<file path="src/rtl/load_store_unit.sv">
//------------------------------------------------------------------------------
// load_store_unit : one-at-a-time load/store bridge to a byte-addressable RAM.
// Rev 1.0
//------------------------------------------------------------------------------
`default_nettype none

module load_store_unit #(
  parameter logic [31:0] BASE_ADDR  = 32'd1024,
  parameter logic [31:0] LIMIT_ADDR = 32'd1055,
  parameter int          RD_LATENCY = 1
) (
  input  logic        clk,
  input  logic        rst,
  input  logic        req_valid,
  output logic        req_ready,
  input  logic        req_we,
  input  logic [2:0]  req_funct3,
  input  logic [31:0] req_addr,
  input  logic [31:0] req_wdata,
  output logic        resp_valid,
  output logic [31:0] resp_rdata,
  output logic        resp_err,
  output logic [31:0] mem_wr_addr,
  output logic        mem_wr_en,
  output logic [31:0] mem_wr_data,
  output logic [1:0]  mem_wr_mode,
  output logic [31:0] mem_rd_addr,
  output logic        mem_rd_en,
  output logic [1:0]  mem_rd_mode,
  input  logic [31:0] mem_rd_data
);

  localparam int               CNT_W    = (RD_LATENCY > 0) ? $clog2(RD_LATENCY + 1) : 1;
  localparam logic [CNT_W-1:0] CNT_LAST = CNT_W'(RD_LATENCY);

  localparam logic [1:0] S_IDLE  = 2'd0;
  localparam logic [1:0] S_WRITE = 2'd1;
  localparam logic [1:0] S_READ  = 2'd2;
  localparam logic [1:0] S_RESP  = 2'd3;

  logic [1:0]       r_state;
  logic [2:0]       r_funct3;
  logic [31:0]      r_addr;
  logic [31:0]      r_wdata;
  logic [CNT_W-1:0] r_cnt;
  logic [31:0]      r_rdata;
  logic             r_err;

  logic        w_accept;
  logic        w_legal;
  logic        w_misaligned;
  logic        w_range_err;
  logic        w_err;
  logic [32:0] w_size;
  logic [32:0] w_end;
  logic [31:0] w_load_ext;
  logic        w_in_write;
  logic        w_in_read;

  assign w_accept = req_valid && (r_state == S_IDLE);

  always_comb begin
    w_legal = 1'b0;
    if (req_we) begin
      w_legal = !req_funct3[2] && (req_funct3[1:0] != 2'b11);
    end else begin
      case (req_funct3)
        3'b000, 3'b001, 3'b010, 3'b100, 3'b101: w_legal = 1'b1;
        default:                                 w_legal = 1'b0;
      endcase
    end
  end

  always_comb begin
    case (req_funct3[1:0])
      2'b00:   w_size = 33'd1;
      2'b01:   w_size = 33'd2;
      default: w_size = 33'd4;
    endcase
  end

  assign w_misaligned = ((req_funct3[1:0] == 2'b01) && req_addr[0]) ||
                        ((req_funct3[1:0] == 2'b10) && (req_addr[1:0] != 2'b00));

  // 33-bit end address so a word near 0xFFFFFFFF cannot wrap back into range
  assign w_end       = {1'b0, req_addr} + w_size - 33'd1;
  assign w_range_err = ({1'b0, req_addr} < {1'b0, BASE_ADDR}) ||
                       (w_end > {1'b0, LIMIT_ADDR});
  assign w_err       = !w_legal || w_misaligned || w_range_err;

  always_comb begin
    case (r_funct3)
      3'b000:  w_load_ext = {{24{mem_rd_data[7]}},  mem_rd_data[7:0]};
      3'b001:  w_load_ext = {{16{mem_rd_data[15]}}, mem_rd_data[15:0]};
      3'b100:  w_load_ext = {24'd0, mem_rd_data[7:0]};
      3'b101:  w_load_ext = {16'd0, mem_rd_data[15:0]};
      default: w_load_ext = mem_rd_data;
    endcase
  end

  always_ff @(posedge clk or posedge rst) begin
    if (rst) begin
      r_state  <= S_IDLE;
      r_funct3 <= 3'd0;
      r_addr   <= 32'd0;
      r_wdata  <= 32'd0;
      r_cnt    <= '0;
      r_rdata  <= 32'd0;
      r_err    <= 1'b0;
    end else begin
      case (r_state)
        S_IDLE: begin
          if (w_accept) begin
            r_funct3 <= req_funct3;
            r_addr   <= req_addr;
            r_wdata  <= req_wdata;
            r_cnt    <= '0;
            if (w_err) begin
              r_state <= S_RESP;
              r_rdata <= 32'd0;
              r_err   <= 1'b1;
            end else if (req_we) begin
              r_state <= S_WRITE;
            end else begin
              r_state <= S_READ;
            end
          end
        end
        S_WRITE: begin
          r_state <= S_RESP;
          r_rdata <= 32'd0;
          r_err   <= 1'b0;
        end
        S_READ: begin
          // read data is only trusted on the final READ cycle
          if (r_cnt == CNT_LAST) begin
            r_state <= S_RESP;
            r_rdata <= w_load_ext;
            r_err   <= 1'b0;
          end else begin
            r_cnt <= r_cnt + CNT_W'(1);
          end
        end
        S_RESP:  r_state <= S_IDLE;
        default: r_state <= S_IDLE;
      endcase
    end
  end

  assign w_in_write = (r_state == S_WRITE);
  assign w_in_read  = (r_state == S_READ);

  assign req_ready   = (r_state == S_IDLE);
  assign resp_valid  = (r_state == S_RESP);
  assign resp_rdata  = r_rdata;
  assign resp_err    = r_err;

  assign mem_wr_en   = w_in_write;
  assign mem_wr_addr = w_in_write ? r_addr        : 32'd0;
  assign mem_wr_data = w_in_write ? r_wdata       : 32'd0;
  assign mem_wr_mode = w_in_write ? r_funct3[1:0] : 2'd0;

  assign mem_rd_en   = w_in_read;
  assign mem_rd_addr = w_in_read ? r_addr        : 32'd0;
  assign mem_rd_mode = w_in_read ? r_funct3[1:0] : 2'd0;

endmodule

`default_nettype wire

</file>
<file path="config.mk">
export PLATFORM = ihp-sg13g2
export DESIGN_NAME = load_store_unit
export DESIGN_NICKNAME = d
export VERILOG_FILES = /design/src/rtl/load_store_unit.sv
export SDC_FILE = /design/constraint.sdc
export NUM_CORES = 1
export LEC_CHECK = 0
export BUFFER_PORTS_ARGS = -buffer_cell sg13g2_buf_2
export CAP_MARGIN = 20
export CORE_AREA = 20 20 172 175
export DETAILED_ROUTE_END_ITERATION = 7
export DIE_AREA = 0 0 192 195
export GPL_TIMING_DRIVEN = 0
export PLACE_DENSITY = 0.85
export SETUP_SLACK_MARGIN = 0.2
export SKIP_LAST_GASP = 1
export SYNTH_ARGS = -nofsm -noshare
export SYNTH_HDL_FRONTEND = slang
export SYNTH_SLANG_ARGS = --single-unit
</file>
<file path="constraint.sdc">
create_clock -name clk -period 3.1 [get_ports clk]
set_input_delay 0.62 -clock clk [delete_from_list [all_inputs] [get_ports clk]]
set_output_delay 0.62 -clock clk [all_outputs]
set_load 0.01 [all_outputs]
</file>
<file path="ihp-sg13g2_excerpts/config.mk">
# Some lines of ihp-sg13g2/config.mk
# The design's config.mk overrides what is set with ?=.
export DONT_USE_CELLS += \
sg13g2_lgcp_1 \
sg13g2_sighold \
sg13g2_slgcp_1 \
sg13g2_dfrbp_2
export IO_PLACER_V ?= Metal2
export IO_PLACER_H ?= Metal3
export CORE_MARGIN ?= 17.5
export PLACE_DENSITY ?= 0.65
export MIN_ROUTING_LAYER    ?= Metal2
export MAX_ROUTING_LAYER    ?= Metal5
</file>
<file path="ihp-sg13g2_excerpts/tech.lef">
# Some lines of ihp-sg13g2/lef/sg13g2_tech.lef
LAYER Metal2
  TYPE ROUTING ;
  DIRECTION VERTICAL ;
  PITCH 0.48 ;
  WIDTH 0.20 ;
END Metal2
LAYER Metal3
  TYPE ROUTING ;
  DIRECTION HORIZONTAL ;
  PITCH 0.42 ;
  WIDTH 0.20 ;
END Metal3
LAYER Metal4
  TYPE ROUTING ;
  DIRECTION VERTICAL ;
  PITCH 0.48 ;
  WIDTH 0.20 ;
END Metal4
LAYER Metal5
  TYPE ROUTING ;
  DIRECTION HORIZONTAL ;
  PITCH 0.42 ;
  WIDTH 0.20 ;
END Metal5
# Some lines of ihp-sg13g2/lef/sg13g2_stdcell.lef
SITE CoreSite
  CLASS CORE ;
  SIZE 0.48 BY 3.78 ;
END CoreSite
</file>
<file path="ihp-sg13g2_excerpts/setRC.tcl">
# Some lines of ihp-sg13g2/setRC.tcl
# Resistance in kohm and capacitance in pF, per um of wire. Final timing uses extracted values instead.
set_layer_rc -layer Metal2 -resistance 2.53519E-03 -capacitance 1.69121E-04
set_layer_rc -layer Metal3 -resistance 1.54329E-03 -capacitance 1.82832E-04
set_layer_rc -layer Metal4 -resistance 6.31424E-04 -capacitance 1.66454E-04
set_layer_rc -layer Metal5 -resistance 6.84051E-04 -capacitance 8.57431E-05
set_wire_rc -signal -resistance 2.07259E-03 -capacitance 1.73072E-04
set_wire_rc -clock -resistance 2.48603E-03 -capacitance 1.44812E-04
</file>
<file path="ihp-sg13g2_excerpts/cells.lib">
/* Excerpt of the cell library that the flow read, with its values unchanged. It holds, for a
   selection of cell families, the type with the most total area after synthesis of the first run.
   Some cells of the worst setup path after layout of the first run are included. Delay tables are
   given for some arcs of that path, cut to the rows and columns near its slews and loads. Where
   several tables fit an arc's edges, the slowest sets its delay; tables that set no delay on this
   path are left out. Further tables are examples, with their first few index points only. Other
   cells, attributes and tables are omitted. */
/* ihp-sg13g2/lib/sg13g2_stdcell_typ_1p20V_25C.lib */
library (sg13g2_stdcell_typ_1p20V_25C) {
  delay_model : table_lookup;
  capacitive_load_unit (1,pf);
  leakage_power_unit : "1pW";
  time_unit : "1ns";
  voltage_unit : "1V";
  nom_temperature : 25;
  nom_voltage : 1.2;
  operating_conditions (sg13g2_stdcell_typ_1p20V_25C) {
    process : 1;
    temperature : 25;
    voltage : 1.2;
  }
  lu_table_template (TIMING_DELAY_7x7ds1) {
    variable_1 : input_net_transition;
    variable_2 : total_output_net_capacitance;
  }
  power_lut_template (passive_POWER_7x1ds1) {
    variable_1 : input_transition_time;
  }
  cell (sg13g2_a21oi_2) {
    area : 14.5152;
    pin (Y) {
      direction : "output";
      function : "!((A1*A2)+B1)";
      max_capacitance : 0.6;
      timing () {
        related_pin : "A2";
        timing_sense : negative_unate;
        timing_type : combinational;
        cell_fall (TIMING_DELAY_7x7ds1) {
          index_1 ("0.0966, 0.174, 0.3294");
          index_2 ("0.001, 0.0468");
          values ( \
            "0.0687005, 0.175312", \
            "0.0866366, 0.20758", \
            "0.11129, 0.26087" \
          );
        }
      }
    }
    pin (A1) {
      direction : "input";
      capacitance : 0.00581304;
      rise_capacitance : 0.00575811;
      fall_capacitance : 0.00586796;
    }
    pin (A2) {
      direction : "input";
      capacitance : 0.00608028;
      rise_capacitance : 0.00617136;
      fall_capacitance : 0.0059892;
    }
    pin (B1) {
      direction : "input";
      capacitance : 0.00564011;
      rise_capacitance : 0.00578165;
      fall_capacitance : 0.00549856;
    }
  }
  cell (sg13g2_and2_1) {
    area : 9.072;
    cell_leakage_power : 137.61;
    pin (X) {
      direction : "output";
      function : "(A*B)";
      max_capacitance : 0.3;
    }
    pin (A) {
      direction : "input";
      capacitance : 0.00254256;
      rise_capacitance : 0.00254437;
      fall_capacitance : 0.00254074;
    }
    pin (B) {
      direction : "input";
      capacitance : 0.00253612;
      rise_capacitance : 0.0025895;
      fall_capacitance : 0.00248274;
    }
  }
  cell (sg13g2_and4_1) {
    area : 14.5152;
    pin (X) {
      direction : "output";
      function : "(A*B*C*D)";
      max_capacitance : 0.3;
      timing () {
        related_pin : "D";
        timing_sense : positive_unate;
        timing_type : combinational;
        cell_rise (TIMING_DELAY_7x7ds1) {
          index_1 ("0.0966, 0.174, 0.3294, 0.6408");
          index_2 ("0.001, 0.0234");
          values ( \
            "0.167619, 0.250848", \
            "0.188147, 0.272422", \
            "0.219707, 0.306693", \
            "0.266848, 0.358678" \
          );
        }
      }
    }
    pin (A) {
      direction : "input";
      capacitance : 0.00236977;
      rise_capacitance : 0.0023564;
      fall_capacitance : 0.00238314;
    }
    pin (B) {
      direction : "input";
      capacitance : 0.00249579;
      rise_capacitance : 0.00253026;
      fall_capacitance : 0.00246131;
    }
    pin (C) {
      direction : "input";
      capacitance : 0.00249119;
      rise_capacitance : 0.00253497;
      fall_capacitance : 0.00244741;
    }
    pin (D) {
      direction : "input";
      capacitance : 0.00249915;
      rise_capacitance : 0.00255237;
      fall_capacitance : 0.00244592;
    }
  }
  cell (sg13g2_buf_8) {
    area : 23.5872;
    pin (X) {
      direction : "output";
      function : "A";
      max_capacitance : 2.4;
      timing () {
        related_pin : "A";
        timing_sense : positive_unate;
        timing_type : combinational;
        cell_fall (TIMING_DELAY_7x7ds1) {
          index_1 ("0.0186, 0.0966, 0.174");
          index_2 ("0.001, 0.1872");
          values ( \
            "0.0630408, 0.128584", \
            "0.100198, 0.166951", \
            "0.124937, 0.193854" \
          );
        }
      }
    }
    pin (A) {
      direction : "input";
      capacitance : 0.00856578;
      rise_capacitance : 0.00870885;
      fall_capacitance : 0.00842272;
    }
  }
  cell (sg13g2_dfrbpq_1) {
    area : 48.9888;
    cell_leakage_power : 510.516;
    pin (Q) {
      direction : "output";
      function : "IQ";
      max_capacitance : 0.3;
    }
    pin (CLK) {
      direction : "input";
      capacitance : 0.00276968;
      rise_capacitance : 0.00296935;
      fall_capacitance : 0.00253673;
      internal_power () {
        rise_power (passive_POWER_7x1ds1) {
          index_1 ("0.0186, 0.0966");
          values ( \
            "0.0110468, 0.0106605" \
          );
        }
      }
    }
    pin (D) {
      direction : "input";
      capacitance : 0.00141962;
      rise_capacitance : 0.00140953;
      fall_capacitance : 0.00142972;
    }
    pin (RESET_B) {
      direction : "input";
      capacitance : 0.00508666;
      rise_capacitance : 0.00509659;
      fall_capacitance : 0.00507838;
    }
    ff (IQ,IQN) {
      clear : "RESET_B'";
      clocked_on : "CLK";
      next_state : "D";
    }
  }
  cell (sg13g2_mux2_1) {
    area : 18.144;
    cell_leakage_power : 246.339;
    pin (X) {
      direction : "output";
      function : "(!S*A0)+(S*A1)";
      max_capacitance : 0.3;
      timing () {
        related_pin : "S";
        timing_sense : negative_unate;
        timing_type : combinational;
        when : "(A0 * !A1)";
        cell_rise (TIMING_DELAY_7x7ds1) {
          index_1 ("0.0186, 0.0966, 0.174");
          index_2 ("0.001, 0.0234");
          values ( \
            "0.115562, 0.184804", \
            "0.148863, 0.218209", \
            "0.169573, 0.238893" \
          );
        }
      }
    }
    pin (A0) {
      direction : "input";
      capacitance : 0.00278055;
      rise_capacitance : 0.00282301;
      fall_capacitance : 0.00273808;
    }
    pin (A1) {
      direction : "input";
      capacitance : 0.00288461;
      rise_capacitance : 0.0029269;
      fall_capacitance : 0.00284232;
    }
    pin (S) {
      direction : "input";
      capacitance : 0.00505031;
      rise_capacitance : 0.00509659;
      fall_capacitance : 0.00500403;
    }
  }
  cell (sg13g2_nand4_1) {
    area : 10.8864;
    pin (Y) {
      direction : "output";
      function : "!(A*B*C*D)";
      max_capacitance : 0.3;
      timing () {
        related_pin : "B";
        timing_sense : negative_unate;
        timing_type : combinational;
        cell_fall (TIMING_DELAY_7x7ds1) {
          index_1 ("0.0966, 0.174");
          index_2 ("0.001, 0.0234, 0.039");
          values ( \
            "0.0971045, 0.281225, 0.404159", \
            "0.115536, 0.311595, 0.435433" \
          );
        }
      }
    }
    pin (A) {
      direction : "input";
      capacitance : 0.00287103;
      rise_capacitance : 0.00290247;
      fall_capacitance : 0.00283958;
    }
    pin (B) {
      direction : "input";
      capacitance : 0.00301034;
      rise_capacitance : 0.00310698;
      fall_capacitance : 0.00291369;
    }
    pin (C) {
      direction : "input";
      capacitance : 0.00302907;
      rise_capacitance : 0.00313842;
      fall_capacitance : 0.00291972;
    }
    pin (D) {
      direction : "input";
      capacitance : 0.00299934;
      rise_capacitance : 0.00312127;
      fall_capacitance : 0.00287742;
    }
  }
  cell (sg13g2_nor3_1) {
    area : 9.072;
    pin (Y) {
      direction : "output";
      function : "!(A+B+C)";
      max_capacitance : 0.3;
      timing () {
        related_pin : "C";
        timing_sense : negative_unate;
        timing_type : combinational;
        cell_rise (TIMING_DELAY_7x7ds1) {
          index_1 ("0.0186, 0.0966");
          index_2 ("0.001, 0.0234");
          values ( \
            "0.05497, 0.255903", \
            "0.079928, 0.28532" \
          );
        }
      }
    }
    pin (A) {
      direction : "input";
      capacitance : 0.00301098;
      rise_capacitance : 0.00297013;
      fall_capacitance : 0.00305182;
    }
    pin (B) {
      direction : "input";
      capacitance : 0.00302226;
      rise_capacitance : 0.00301265;
      fall_capacitance : 0.00303188;
    }
    pin (C) {
      direction : "input";
      capacitance : 0.00289876;
      rise_capacitance : 0.00297618;
      fall_capacitance : 0.00282134;
    }
  }
  cell (sg13g2_o21ai_1) {
    area : 9.072;
    pin (Y) {
      direction : "output";
      function : "!((A1+A2)*B1)";
      max_capacitance : 0.3;
      timing () {
        related_pin : "A1";
        timing_sense : negative_unate;
        timing_type : combinational;
        cell_rise (TIMING_DELAY_7x7ds1) {
          index_1 ("0.0186, 0.0966");
          index_2 ("0.001, 0.0234");
          values ( \
            "0.0668415, 0.223627", \
            "0.0953483, 0.256032" \
          );
        }
      }
    }
    pin (A1) {
      direction : "input";
      capacitance : 0.00337155;
      rise_capacitance : 0.00346418;
      fall_capacitance : 0.00327892;
    }
    pin (A2) {
      direction : "input";
      capacitance : 0.0033406;
      rise_capacitance : 0.00352754;
      fall_capacitance : 0.00315366;
    }
    pin (B1) {
      direction : "input";
      capacitance : 0.00320963;
      rise_capacitance : 0.00329962;
      fall_capacitance : 0.00311964;
    }
  }
}
</file>
Word level (Yosys, flattened, before mapping):

Index checks and enable logic that the tools add are counted.

* bits of input ports: 103
* output and inout port bits: 137
* latch bits: 0
* memories: 0
* RAM bits: 0
* ROM bits: 0
* bits in registers: 103

* multiplexer cells: 25
* bitwise logic cells: 0
* multiply operators: 0
* shift operators: 0
* magnitude comparators: 2
* eq/ne operators: 16
* reductions and logical operators: 22
* add/subtract/negate cells: 3
* div/mod/pow operators: 0

Operator list (number)
* two-way mux 32 bit: 6
* case mux 32 bit (4 select lines): 1
* case mux 32 bit (3 select lines): 1
* adder 32 x 33 -> 33 bit: 1
* > comparator 33 x 11 -> 1 bit (second input constant): 1
* subtractor 33 x 1 -> 33 bit (second input constant): 1
* less-than comparator 32 x 11 -> 1 bit (second input constant): 1
* equality test 3 bit (second input constant): 4
* two-way mux 2 bit: 6
* case mux 2 bit (4 select lines): 1
* two-way mux 1 bit: 7
* equality test 2 bit (second input constant): 3
* equality test 3 x 1 -> 1 bit (second input constant): 2
* logical NOT 3 bit: 2
* case mux 3 bit (2 select lines): 1
* AND reduction 2 bit: 3
* OR reduction 5 bit: 1
* equality test 2 x 1 -> 1 bit (second input constant): 2
* logical AND 1 bit: 4
* logical NOT 2 bit: 2
* logical OR 1 bit: 4
* != test 2 x 1 -> 1 bit (second input constant): 2
* != test 2 bit (second input constant): 2
* AND reduction 4 bit: 1
* other kinds (7): 9

Longest topological paths before layout:

Gate-level depths: netlist of the first run.

* depth after elaboration: 10
* gate-level depth with buffers: 13

Least setup slack after synthesis of the first run:

No wires, ideal clock.

* path kind: input to register
* from: in req_addr[7]
* to: reg r_rdata[10] (netlist: resp_rdata[10])
* setup slack: 0.973 ns
* data required time: 2.982 ns
* data arrival time: 2.009 ns
* stages on the path: 13
* path through: buf_8 nand3_1 buf_2 nor2_2 a221oi_1 or4_1 o21ai_1 nand2_1 nor4_2 a21oi_2 buf_8 buf_16 mux2_1

* longest elaborated chain between the ends: 7
* elaborated cells between the ends (all ways): 8
* classes of those cells: add/sub (2); order compare (2); eq/ne (1); reduce/logical (3)

Ends and longest elaborated chain
* start: declaration: line 18 `input logic [31:0] req_addr,`
* adder 32 x 33 -> 33 bit: line 86 `assign w_end = {1'b0, req_addr} + w_size - 33'd1;`
* subtractor 33 x 1 -> 33 bit: line 86
* > comparator 33 x 11 -> 1 bit: line 88 `(w_end > {1'b0, LIMIT_ADDR});`
* logical OR 1 bit (*): line 87 `assign w_range_err = ({1'b0, req_addr} < {1'b0, BASE_ADDR}) ||`
* logical OR 1 bit (*): line 89 `assign w_err = !w_legal || w_misaligned || w_range_err;`
* != test 2 x 1 -> 1 bit (no line) (*)
* AND reduction 4 bit (no line) (*)
* end signal: assignment: line 138 `r_rdata <= w_load_ext;`
* end: declaration: line 46 `logic [31:0] r_rdata;`

Mark *: on every way between the ends. The rest lies on a longest branch, timed or not.
A chain may end at the register's enable or synchronous reset.

Worst setup path in the final report of the first run:

* from: in req_addr[22]
* to: reg r_rdata[29] (netlist: resp_rdata[29])

Same word-level chain as after synthesis.

The excerpt's cells in the synthesized netlist of the first run:

Cells by type
* dfrbpq_1: number 103, total area 5045.8 µm²
* mux2_1: number 93, total area 1687.4 µm²
* and2_1: number 110, total area 997.9 µm²
* o21ai_1: number 31, total area 281.2 µm²
* nand4_1: number 23, total area 250.4 µm²
* nor3_1: number 19, total area 172.4 µm²
* buf_8: number 5, total area 117.9 µm²
* and4_1: number 6, total area 87.1 µm²
* a21oi_2: number 2, total area 29.0 µm²
* types not in the excerpt (27): number 321, total area 3270.8 µm²
* total: number 713, total area 11940.0 µm²

Cell delays on the worst setup path of the routed design of the first run:

Loads are pin plus wire capacitance. Wire resistance can move a delay away from a plain table lookup.

* path kind: input to register
* input arrival: 0.6200 ns

Arcs
* buf_2: pins A->X, edge in and out rise->rise, input wire delay 0.0001 ns, input transition 0.0001 ns, load capacitance 0.0108 pF, cell delay 0.0620 ns, output arrival 0.6821 ns
* buf_2: pins A->X, edge in and out rise->rise, input wire delay 0.0001 ns, input transition 0.0320 ns, load capacitance 0.0211 pF, cell delay 0.0932 ns, output arrival 0.7754 ns
* buf_1: pins A->X, edge in and out rise->rise, input wire delay 0.0001 ns, input transition 0.0530 ns, load capacitance 0.0376 pF, cell delay 0.1694 ns, output arrival 0.9449 ns
* nand4_1: pins B->Y, edge in and out rise->fall, input wire delay 0.0009 ns, input transition 0.1585 ns, load capacitance 0.0140 pF, cell delay 0.2244 ns, output arrival 1.1702 ns
* nor4_1: pins D->Y, edge in and out fall->rise, input wire delay 0.0003 ns, input transition 0.1919 ns, load capacitance 0.0067 pF, cell delay 0.1897 ns, output arrival 1.3601 ns
* and4_1: pins D->X, edge in and out rise->rise, input wire delay 0.0001 ns, input transition 0.1859 ns, load capacitance 0.0177 pF, cell delay 0.2532 ns, output arrival 1.6134 ns
* nand2_1: pins B->Y, edge in and out rise->fall, input wire delay 0.0005 ns, input transition 0.0964 ns, load capacitance 0.0096 pF, cell delay 0.1002 ns, output arrival 1.7141 ns
* o21ai_1: pins A1->Y, edge in and out fall->rise, input wire delay 0.0000 ns, input transition 0.0894 ns, load capacitance 0.0053 pF, cell delay 0.1232 ns, output arrival 1.8373 ns
* nand4_1: pins D->Y, edge in and out rise->fall, input wire delay 0.0001 ns, input transition 0.0904 ns, load capacitance 0.0039 pF, cell delay 0.1300 ns, output arrival 1.9674 ns
* nor3_1: pins C->Y, edge in and out fall->rise, input wire delay 0.0000 ns, input transition 0.0915 ns, load capacitance 0.0107 pF, cell delay 0.1670 ns, output arrival 2.1344 ns
* a21oi_2: pins A2->Y, edge in and out rise->fall, input wire delay 0.0001 ns, input transition 0.1711 ns, load capacitance 0.0097 pF, cell delay 0.1089 ns, output arrival 2.2434 ns
* buf_8: pins A->X, edge in and out fall->fall, input wire delay 0.0001 ns, input transition 0.0639 ns, load capacitance 0.0836 pF, cell delay 0.1126 ns, output arrival 2.3561 ns
* buf_16: pins A->X, edge in and out fall->fall, input wire delay 0.0025 ns, input transition 0.0473 ns, load capacitance 0.0181 pF, cell delay 0.0798 ns, output arrival 2.4384 ns
* buf_1: pins A->X, edge in and out fall->fall, input wire delay 0.0002 ns, input transition 0.0204 ns, load capacitance 0.0547 pF, cell delay 0.1780 ns, output arrival 2.6167 ns
* mux2_1: pins S->X, edge in and out fall->rise, input wire delay 0.0007 ns, input transition 0.1731 ns, load capacitance 0.0064 pF, cell delay 0.1859 ns, output arrival 2.8032 ns

* data arrival time: 2.8033 ns
* data required time: 3.2725 ns
* setup slack: 0.4693 ns

==> impl_metrics.tcl, run 1 <==
set metrics [dict create \
    grt_pass1_vias 6411 \
    worst_pin_slew_ps 633 \
    r2r_setup_slack_ps 860 \
    holdWs_ps 300 \
    critPathKind "in2reg" \
    path_clk_slew_ps 30 \
    drive_gt1_share_pct 27.6 \
    core_sq_um 22900 \
    required_ps 3270 \
    crit_buf_inv 6 \
    rsz0062_at_grt "false" \
    hold_depth 2 \
    synth_cell_types 36 \
    initial_core_util_pct 52.1 \
    start_kind "input pin" \
    seq_power_share_pct 45.4 \
    ys_ff_latch 103 \
    antenna_cells 0 \
    cts.repair.resized 0 \
    crit_family "simple AND/OR/NAND/NOR gates" \
    setup_viol 0 \
    clock-root-buffer "buf_8" \
    drt-pass1-iter-count 4 \
    max_stage_delay_ps 250 \
    well_tap_count 0 \
    fin_crit_sh_pct 84.9 \
    syn_area_per_cell_sq_um 16.7 \
    place.port_buffers 223 \
    violations "fanout limit" \
    worst-path-stages 15 \
    grt_pass1_wl_um 48600 \
    final_cell_area_sq_um 15200 \
    cts_setup_buffers 0 \
    synth_xor_area_share_pct 1.58 \
    instances_no_fill 1027 \
    synth.area.mux_share_pct 14.1 \
    drt-initial-drc-count 511 \
    final_common_cell "buf_2" \
    clock.fmax_ghz 0.380 \
    grt_usage_pct 11.5 \
    p_switching_mw 1.69 \
    maxCapViolations 0 \
    drt.antenna.violating_nets 0 \
    vias_per_cell 6.44 \
    crit_path_end_kind "flop" \
    netlist_area_sq_um 11900 \
    cts_made_buffers 17 \
    postPlaceCellArea_sq_um 14400 \
    wl_metal4_um 1820 \
    synth_compound_area_share_pct 9.52 \
    slew_viol_final 0 \
    nets 1123 \
    wl_metal3_um 14100 \
    cts_max_level 4 \
    clkLatencyLatePin_ps 290 \
    synth-simple-area-share_pct 24.8 \
    max-slew-margin-rel_pct 74.7 \
    cp_data_arrival_time_ps 2800 \
    ios 240 \
    internal_power_mw 4.62 \
    cts_hold_buffers 0 \
    drc 0 \
    die_h_um 195 \
    swShare_pct 26.8 \
    syn_inst 713 \
    synth_comb_area_leader "simple AND/OR/NAND/NOR gates" \
    cts_tree "built" \
    die-area_sq_um 37400 \
    antenna_found_initial 0 \
    cts_buffer_depth 2 \
    peakVddDrop_v 0.00542 \
    synth_nets 816 \
    crit_path_max_fanout 8 \
    wl_per_cell_um 32.6 \
    vias 6609 \
    yosys_warnings 1 \
    pwr-share-comb_pct 36.2 \
    leakagePower_nw 597 \
    syn_to_final_growth_pct 27.6 \
    gr-total-overflow 0 \
    fin_skew_ps 2.82 \
    layout_min_cycle_time_ps 2630 \
    hpwl_um 27200 \
    wl_metal2_um 17400 \
    hold_viol 0 \
    drv_fanout 1 \
    clkPwrFrac_pct 18.4 \
    r2r_cells 14 \
    dpl.cell_count 1001 \
    p_per_area_nw_per_um2 415 \
    rows 40 \
    routed_wl_um 33400 \
    clkSinkCount 103 \
    cp_slowest_cell "and4_1" \
    outcome "finished with violations" \
    hold_path.class "reg2reg" \
    grt_max_degree 17 \
    die_w_um 192 \
    layout_common_cells "buf_2, and2_1, dfrbpq_1" \
    yosysSeqAreaShare_pct 42.3 \
    place.gp.congestion 0.558 \
    crit_chain "buf_2 -> buf_2 -> buf_1 -> nand4_1 -> nor4_1 -> and4_1 -> nand2_1 -> o21ai_1 -> nand4_1 -> nor3_1 -> a21oi_2 -> buf_8 -> buf_16 -> buf_1 -> mux2_1" \
]
==> cell type report <==
type	instances	area, sq um
clock inverter	9	49.0
inverter	23	125
multi-input combinational	521	5980
clock buffer	17	749
sequential	103	5050
fill	1110	7700
timing repair buffer	288	2490
buffer	66	789
==> cells in the mapped netlist (all sizes together) <==
cell	n	area (sq um)
dfrbpq	103	5050
inv	23	125
nor2b	8	72.6
a22oi	14	152
or2	6	54.4
o21ai	31	281
nor3	20	189
nand2b	12	109
a21oi	33	310
buf	66	789
nand3b	1	12.7
a21o	23	292
and4	6	87.1
nor2	22	167
or4	8	116
and2	110	998
or3	2	25.4
xnor2	10	145
a221oi	7	102
nand4	23	250
nand3	26	236
nor4	22	305
and3	8	102
mux2	93	1690
nand2	33	243
xor2	3	43.5
==> state kept, by name (all words and copies together), names as in the netlist <==
signal	cells
r_addr	32
r_wdata	32
resp_rdata	32
r_funct3	3
r_state	2
r_cnt	1
resp_err	1
==> logic make-up after synthesis <==
kind of cell	after synthesis
and+or+nand+nor	307
AOI/OAI and AO/OA	108
DFF	103
muxes	93
buffers and inverters	89
xor gates and xnor gates	13
==> metrics by stage <==
step                utilization (%)  power, mW  setup slack [ps]  setup TNS, ps
floorplan                         -       4.21               500              0
global placement               60.9       5.00              -170         -13960
detailed placement             62.9       5.13               264              0
CTS                            66.4       6.33               498              0
global route                   66.4       6.59               364              0
finish                         66.4       6.32               469              0
==> power by group through the flow <==
| stage | Sequential, mW | Clock (mW) | Combinational (mW) |
|---|---|---|---|
| 4_1_cts | 2.87 | 1.17 | 2.28 |
| 6_report | 2.87 | 1.16 | 2.29 |
| 2_1_floorplan | 2.83 | 0 | 1.39 |
| 3_5_place_dp | 2.88 | 0 | 2.25 |
| 5_1_grt | 2.92 | 1.22 | 2.44 |
| 3_3_place_gp | 2.87 | 0 | 2.12 |
==> path summary, 6_finish.rpt <==
path	start	to
max reg2reg	r_state[1]$_DFFE_PP0P_	resp_rdata[29]$_DFFE_PP0P_
min	resp_rdata[0]$_DFFE_PP0P_	resp_rdata[0]$_DFFE_PP0P_
min reg2reg	resp_rdata[0]$_DFFE_PP0P_	resp_rdata[0]$_DFFE_PP0P_
max	req_addr[22]	resp_rdata[29]$_DFFE_PP0P_
max in group asynchronous	rst	r_addr[12]$_DFFE_PP0P_
min in group asynchronous	rst	resp_rdata[24]$_DFFE_PP0P_
==> worst reg2reg max path, stage delays in order (launching register included) <==
cell and delay [ps]:
dfrbpq_1 170, buf_2 80, buf_1 160, xnor2_1 150, nand4_1 190, a21oi_1 130, nand4_1 170, nor4_2 140
nand4_1 150, nor4_2 130, a21oi_2 90, buf_8 110, buf_16 80, buf_1 180, mux2_1 190
==> routing by layer <==
metal | vias to the layer above | track usage (%) | part of all wire (%)
Metal3 | 280 | 17.1 | 42
Metal2 | 3113 | 29.7 | 52
Metal1 | 3204 | - | -
Metal5 | - | 0.0564 | 0.28
Metal4 | 12 | 0.434 | 5.4
(Power assumes the default switching activity.)
==> inputs of run 2 (changes only) <==
--- a/config.mk
+++ b/config.mk
@@ -5,11 +5,12 @@
 export SDC_FILE = /design/constraint.sdc
 export NUM_CORES = 1
 export LEC_CHECK = 0
+export ABC_AREA = 1
 export BUFFER_PORTS_ARGS = -buffer_cell sg13g2_buf_2
 export CAP_MARGIN = 20
-export CORE_AREA = 20 20 172 175
+export CORE_AREA = 20 20 173 176
 export DETAILED_ROUTE_END_ITERATION = 7
-export DIE_AREA = 0 0 192 195
+export DIE_AREA = 0 0 193 196
 export GPL_TIMING_DRIVEN = 0
 export PLACE_DENSITY = 0.85
 export SETUP_SLACK_MARGIN = 0.2
==> constraint.sdc (replaced) <==
create_clock -name clk -period 2.7 [get_ports clk]
set_input_delay 0.54 -clock clk [delete_from_list [all_inputs] [get_ports clk]]
set_output_delay 0.54 -clock clk [all_outputs]
set_load 0.01 [all_outputs]
==> run 2 against run 1 <==
Effect of this change:
- global-route usage decreased by 0.31 points
- highest routed layer is now Metal4
- final area grew 4.8%
- sequential cell count is the same
- the flow still finishes with violations (fanout limit)
- cell count increased by 25%
- sequential power grew 9.8%
- area after synthesis is 1.4% higher
- utilization rose by 2.7 points
- critical endpoint is now resp_rdata[13]$_DFFE_PP0P_
- synthesized cell count is 32% higher
- die area rose by 1.0%
- via count rose by 6.5%
- clock skew rose by 6.4 ps
- register-to-register slack lost 600 ps
==> impl_metrics.tcl, run 2 <==
set metrics [dict create \
    outcome "finished with violations" \
    violations "fanout limit" \
    synth.top_cells.by_area "dfrbpq_1, nor2_1, nand2_1" \
    final_common_cell "buf_2" \
    cts_max_level 4 \
    final_cell_area_sq_um 16000 \
    hold_depth 2 \
    netlist_area_sq_um 12100 \
    setup_viol 0 \
    drc 0 \
    crit_family "simple AND/OR/NAND/NOR gates" \
    crit_path_max_fanout 8 \
    syn_inst 942 \
    p_switching_mw 2.26 \
    layout_min_cycle_time_ps 2660 \
    die_h_um 196 \
    wl_per_cell_um 25.2 \
    cts_made_buffers 17 \
    well_tap_count 0 \
    cts_tree "built" \
    nets 1378 \
    path_clk_slew_ps 30 \
    synth_area_leader_cell "dfrbpq_1" \
    grt_pass1_wl_um 48500 \
    start_kind "input pin" \
    slew_viol_final 0 \
    max_stage_delay_ps 130 \
    clkLatencyLatePin_ps 300 \
    yosysSeqAreaShare_pct 41.7 \
    netlist.area_leader.share_pct 41.7 \
    grt_usage_pct 11.2 \
    antenna_cells 0 \
    routed_wl_um 32300 \
    die-area_sq_um 37800 \
    crit_buf_inv 7 \
    crit_path_end_kind "flop" \
    drt-pass1-iter-count 4 \
    drt.antenna.violating_nets 0 \
    clock-root-buffer "buf_8" \
    hold_viol 0 \
    synth_nets 1045 \
    rsz0062_at_grt "true" \
    cp_slowest_cell "nor3_2" \
    drt-initial-drc-count 497 \
    worst_pin_slew_ps 297 \
    r2r_cells 22 \
    worst-path-stages 35 \
    fin_crit_sh_pct 98.4 \
    die_w_um 193 \
    grt_pass1_vias 6993 \
    internal_power_mw 5.09 \
    synth_cell_types 29 \
    fin_skew_ps 9.24 \
    required_ps 2880 \
    rows 40 \
    antenna_found_initial 0 \
    synth_common_cells "nor2_1, nand2_1, inv_1" \
    place.gp.congestion 0.520 \
    grt_max_degree 17 \
    critPathKind "in2reg" \
    pwr-share-comb_pct 38.7 \
    core_sq_um 23100 \
    gr-total-overflow 0 \
    cpMostUsedCell "nand2_2" \
    cts_hold_buffers 0 \
    instances_no_fill 1282 \
    clock.fmax_ghz 0.376 \
    maxCapViolations 0 \
    clkSinkCount 103 \
    ios 240 \
    hold_path.class "reg2reg" \
    postPlaceCellArea_sq_um 14700 \
    peakVddDrop_v 0.00653 \
    hpwl_um 26200 \
    dpl.cell_count 1237 \
    syn_area_per_cell_sq_um 12.8 \
    yosys_warnings 1 \
    drive_gt1_share_pct 30.0 \
    syn_to_final_growth_pct 31.9 \
    clkPwrFrac_pct 18.4 \
    cts_buffer_depth 2 \
    swShare_pct 30.8 \
    drv_fanout 1 \
    cp_data_arrival_time_ps 2830 \
    seq_power_share_pct 42.9 \
    initial_core_util_pct 52.4 \
    p_per_area_nw_per_um2 461 \
    leakagePower_nw 556 \
    max-slew-margin-rel_pct 88.1 \
    vias_per_cell 5.49 \
    ys_ff_latch 103 \
    layout_common_cells "buf_2, nor2_1, inv_1" \
    synth_ff_type "dfrbpq_1" \
    place.port_buffers 239 \
    vias 7037 \
    total_power_mw 7.35 \
    fillers 1167 \
    synth_most_common_cell "nor2_1" \
]
run 2: cell types whose count changed in the layout (fill, tap and decap cells not counted), moves of 20 or more:
cell     change
nand3_1     +32
mux2_1      -92
nand4_1     -20
nor2_1     +143
and2_1     -110
o21ai_1     +46
nand2_1     +95
a21o_1      -21
nand2_2     +95
inv_1      +118
xor2_1      +21
run 2: layout make-up:
cell class	instances	area (sq um)	share of cell area [%]
Clock inverter	9	49.0	0.307
Multi-Input combinational cell	648	5820	36.5
Timing Repair Buffer	314	2960	18.5
Sequential cell	103	5050	31.6
Clock buffer	17	749	4.69
Buffer	43	501	3.14
Inverter	148	844	5.29
run 2: power by group through the flow:
| stage | Combinational (mW) | Clock, mW | Sequential (mW) |
|---|---|---|---|
| floorplan | 1.46 | 0 | 3.17 |
| global placement | 2.43 | 0 | 3.15 |
| detailed placement | 2.60 | 0 | 3.16 |
| CTS | 2.82 | 1.36 | 3.15 |
| global route | 3.12 | 1.42 | 3.19 |
| finish | 2.85 | 1.36 | 3.15 |
run 2: worst min-delay path, stage by stage (launching register included):
cell      delay, ps
dfrbpq_1        180
nand2_2          40
nand2_1          40
run 2: routing by layer:
metal	track usage [%]	routed length [um]	vias to the layer above
Metal5	0	0	-
Metal4	0.221	1540	0
Metal3	16.0	13000	266
Metal2	29.9	17800	3121
Metal1	-	-	3650
run 2: through the flow:
stage	utilization [%]	setup WS, ps	setup TNS [ps]	hold slack, ps
2_1_floorplan	-	243	0	268
4_1_cts	68.7	117	0	285
3_5_place_dp	63.6	-504	-14250	278
3_3_place_gp	61.8	-157	-4870	274
6_report	69.2	43.0	0	285
5_1_grt	69.2	-136	-3570	294
run 2: final timing paths:
kind,slack (ps),start,to
min,290,resp_rdata[27]$_DFFE_PP0P_,resp_rdata[27]$_DFFE_PP0P_
min reg2reg,290,resp_rdata[27]$_DFFE_PP0P_,resp_rdata[27]$_DFFE_PP0P_
min in group asynchronous,790,rst,r_addr[3]$_DFFE_PP0P_
max reg2reg,260,r_state[0]$_DFFE_PP0P_,resp_rdata[13]$_DFFE_PP0P_
max in group asynchronous,1320,rst,resp_rdata[14]$_DFFE_PP0P_
max,40,req_funct3[0],resp_rdata[13]$_DFFE_PP0P_
run 2: kinds of logic (layout without fill, tap and decap cells):
group | count (synthesis) | count (layout) | synth area share, %
AO/OA/AOI/OAI | 125 | 125 | 9.43
XOR/XNOR | 45 | 45 | 5.40
buffers and inverters | 191 | 531 | 11.0
flip-flops | 103 | 103 | 41.7
multiplexers | 1 | 1 | 0.150
AND/OR/NAND/NOR | 477 | 477 | 32.4
run 2: what timing repair did:
action	CTS	global route
pin swaps	13	11
cloned	0	0
setup buffers	16	3
endpoints found under the setup margin	35	45
resized for setup	33	20
==> inputs of run 3 (changes only) <==
--- a/config.mk
+++ b/config.mk
@@ -9,9 +9,11 @@
 export BUFFER_PORTS_ARGS = -buffer_cell sg13g2_buf_2
 export CAP_MARGIN = 20
 export CORE_AREA = 20 20 173 176
+export CTS_CLUSTER_SIZE = 7
 export DETAILED_ROUTE_END_ITERATION = 7
 export DIE_AREA = 0 0 193 196
 export GPL_TIMING_DRIVEN = 0
+export MAX_ROUTING_LAYER = Metal4
 export PLACE_DENSITY = 0.85
 export SETUP_SLACK_MARGIN = 0.2
 export SKIP_LAST_GASP = 1
==> run 3 against run 2 <==
Effect of this change:
- the flow still finishes with violations (fanout limit)
- wire length grew 0.32%
- worst hold slack about the same
- clock-buffer cell count did not move
- sequential cell count stayed put
- critical path depth is the same
- via count fell by 0.26%
- sequential share of layout area about the same
- non-clock buffer count is 1 lower
- final area barely moved
- worst setup slack improved by 21 ps
- critical endpoint unchanged
- largest cell class unchanged
==> impl_metrics.tcl, run 3 (synthesis results as in run 2) <==
set metrics [dict create \
    clock.fmax_ghz 0.379 \
    clkLatencyLatePin_ps 300 \
    slew_viol_final 0 \
    antenna_cells 0 \
    peakVddDrop_v 0.00689 \
    fin_crit_sh_pct 97.6 \
    grt_pass1_wl_um 48500 \
    vias 7019 \
    clock-root-buffer "buf_8" \
    grt_usage_pct 15.4 \
    start_kind "input pin" \
    violations "fanout limit" \
    core_sq_um 23100 \
    drt.antenna.violating_nets 0 \
    nets 1377 \
    final_cell_area_sq_um 16000 \
    hold_start "resp_rdata[21]$_DFFE_PP0P_" \
    cp_slowest_cell "nand3_1" \
    cts_max_level 4 \
    hold_end "resp_rdata[21]$_DFFE_PP0P_" \
    drive_gt1_share_pct 30.1 \
    critPathKind "in2reg" \
    maxCapViolations 0 \
    vias_per_cell 5.48 \
    drc 0 \
    fillers 1157 \
    rr_startpoint "r_state[0]$_DFFE_PP0P_" \
    outcome "finished with violations" \
    r2r_setup_slack_ps 300 \
    leakagePower_nw 558 \
    die-area_sq_um 37800 \
    holdWs_ps 286 \
    required_ps 2870 \
    hpwl_um 26200 \
    die_h_um 196 \
    setup_viol 0 \
    cts_tree "built" \
    drt-pass1-iter-count 7 \
    rsz0062_at_grt "true" \
    postPlaceCellArea_sq_um 14700 \
    cp_data_arrival_time_ps 2810 \
    r2r_cells 22 \
    cpMostUsedCell "nand2_2" \
    wl_per_cell_um 25.3 \
    grt_pass1_vias 7038 \
    instances_no_fill 1281 \
    crit_family "simple AND/OR/NAND/NOR gates" \
    crit_buf_inv 7 \
    syn_to_final_growth_pct 32.0 \
    max-slew-margin-rel_pct 88.4 \
    layout.core_utilization_pct 69.2 \
    ios 240 \
    cts_buffer_depth 2 \
    clkSinkCount 103 \
    routed_wl_um 32400 \
    p_per_area_nw_per_um2 462 \
    cts_made_buffers 17 \
    crit_path_end_kind "flop" \
    hold_path.class "reg2reg" \
    drt-initial-drc-count 538 \
    total_power_mw 7.39 \
    hold_viol 0 \
    antenna_found_initial 0 \
    hold_depth 2 \
    drv_fanout 1 \
    r2r-end "resp_rdata[13]$_DFFE_PP0P_" \
    rows 40 \
    dpl.cell_count 1237 \
    worst_pin_slew_ps 292 \
    crit_path_max_fanout 8 \
    path_clk_slew_ps 30 \
    place.port_buffers 239 \
    grt_max_degree 17 \
    well_tap_count 0 \
    gr-total-overflow 0 \
    place.gp.congestion 0.645 \
    final_common_cell "buf_2" \
    layout_min_cycle_time_ps 2640 \
    layout_common_cells "buf_2, nor2_1, inv_1" \
    max_stage_delay_ps 120 \
    initial_core_util_pct 52.4 \
    fin_skew_ps 6.71 \
    die_w_um 193 \
]
==> run 3: metal layers <==
layer / global-route usage (%) / up-vias / wire length, um
Metal1: - / 3644 / -
Metal3: 16.0 / 253 / 13100
Metal5: - / - / 0
Metal2: 29.8 / 3122 / 17700
Metal4: 0.221 / 0 / 1700
==> run 3: area by class of cell <==
cell class              count  area [sq um]  share of cell area [%]
repair buffers            313          2970                    18.6
clock buffers              17           749                    4.69
clock inverters             9          49.0                   0.307
flip-flops and latches    103          5050                    31.6
multi-input cells         648          5820                    36.4
inverters                 148           844                    5.28
plain buffers              43           495                    3.10
==> run 3: how the worst max path moves through the flow <==
stage / from / endpoint / cells past startpoint
after floorplan: req_funct3[0] / resp_rdata[0]$_DFFE_PP0P_ / 32
final: req_funct3[0] / resp_rdata[13]$_DFFE_PP0P_ / 35
after detailed placement: req_funct3[1] / resp_rdata[13]$_DFFE_PP0P_ / 34
after global placement: req_funct3[1] / resp_rdata[24]$_DFFE_PP0P_ / 33
after CTS: req_funct3[1] / resp_rdata[28]$_DFFE_PP0P_ / 34
after global routing: req_funct3[0] / resp_rdata[13]$_DFFE_PP0P_ / 34
==> run 3: report_power, final <==
group	internal, mW	switching (mW)
registers	2.96	0.193
clock network	0.896	0.456
logic	1.26	1.62
total	5.11	2.27
==> run 3: repair_timing <==
action | 4_1_cts | 5_1_grt
setup buffers | 16 | 2
resized for setup | 33 | 21
pin swaps | 13 | 9
hold buffers | 0 | 0
endpoints found under the setup margin | 35 | 44
==> run 3: stage by stage <==
stage,worst slack [ps],TNS (ps)
2_1_floorplan,243,0
3_3_place_gp,-157,-4870
3_5_place_dp,-504,-14250
4_1_cts,117,0
5_1_grt,-139,-3730
6_report,64.0,0
==> run 3: tightest hold or removal path: cells and delay by family (launching register included) <==
kind             cells  cell delay [ps]
DFF                  1              180
and+or+nand+nor      2               70
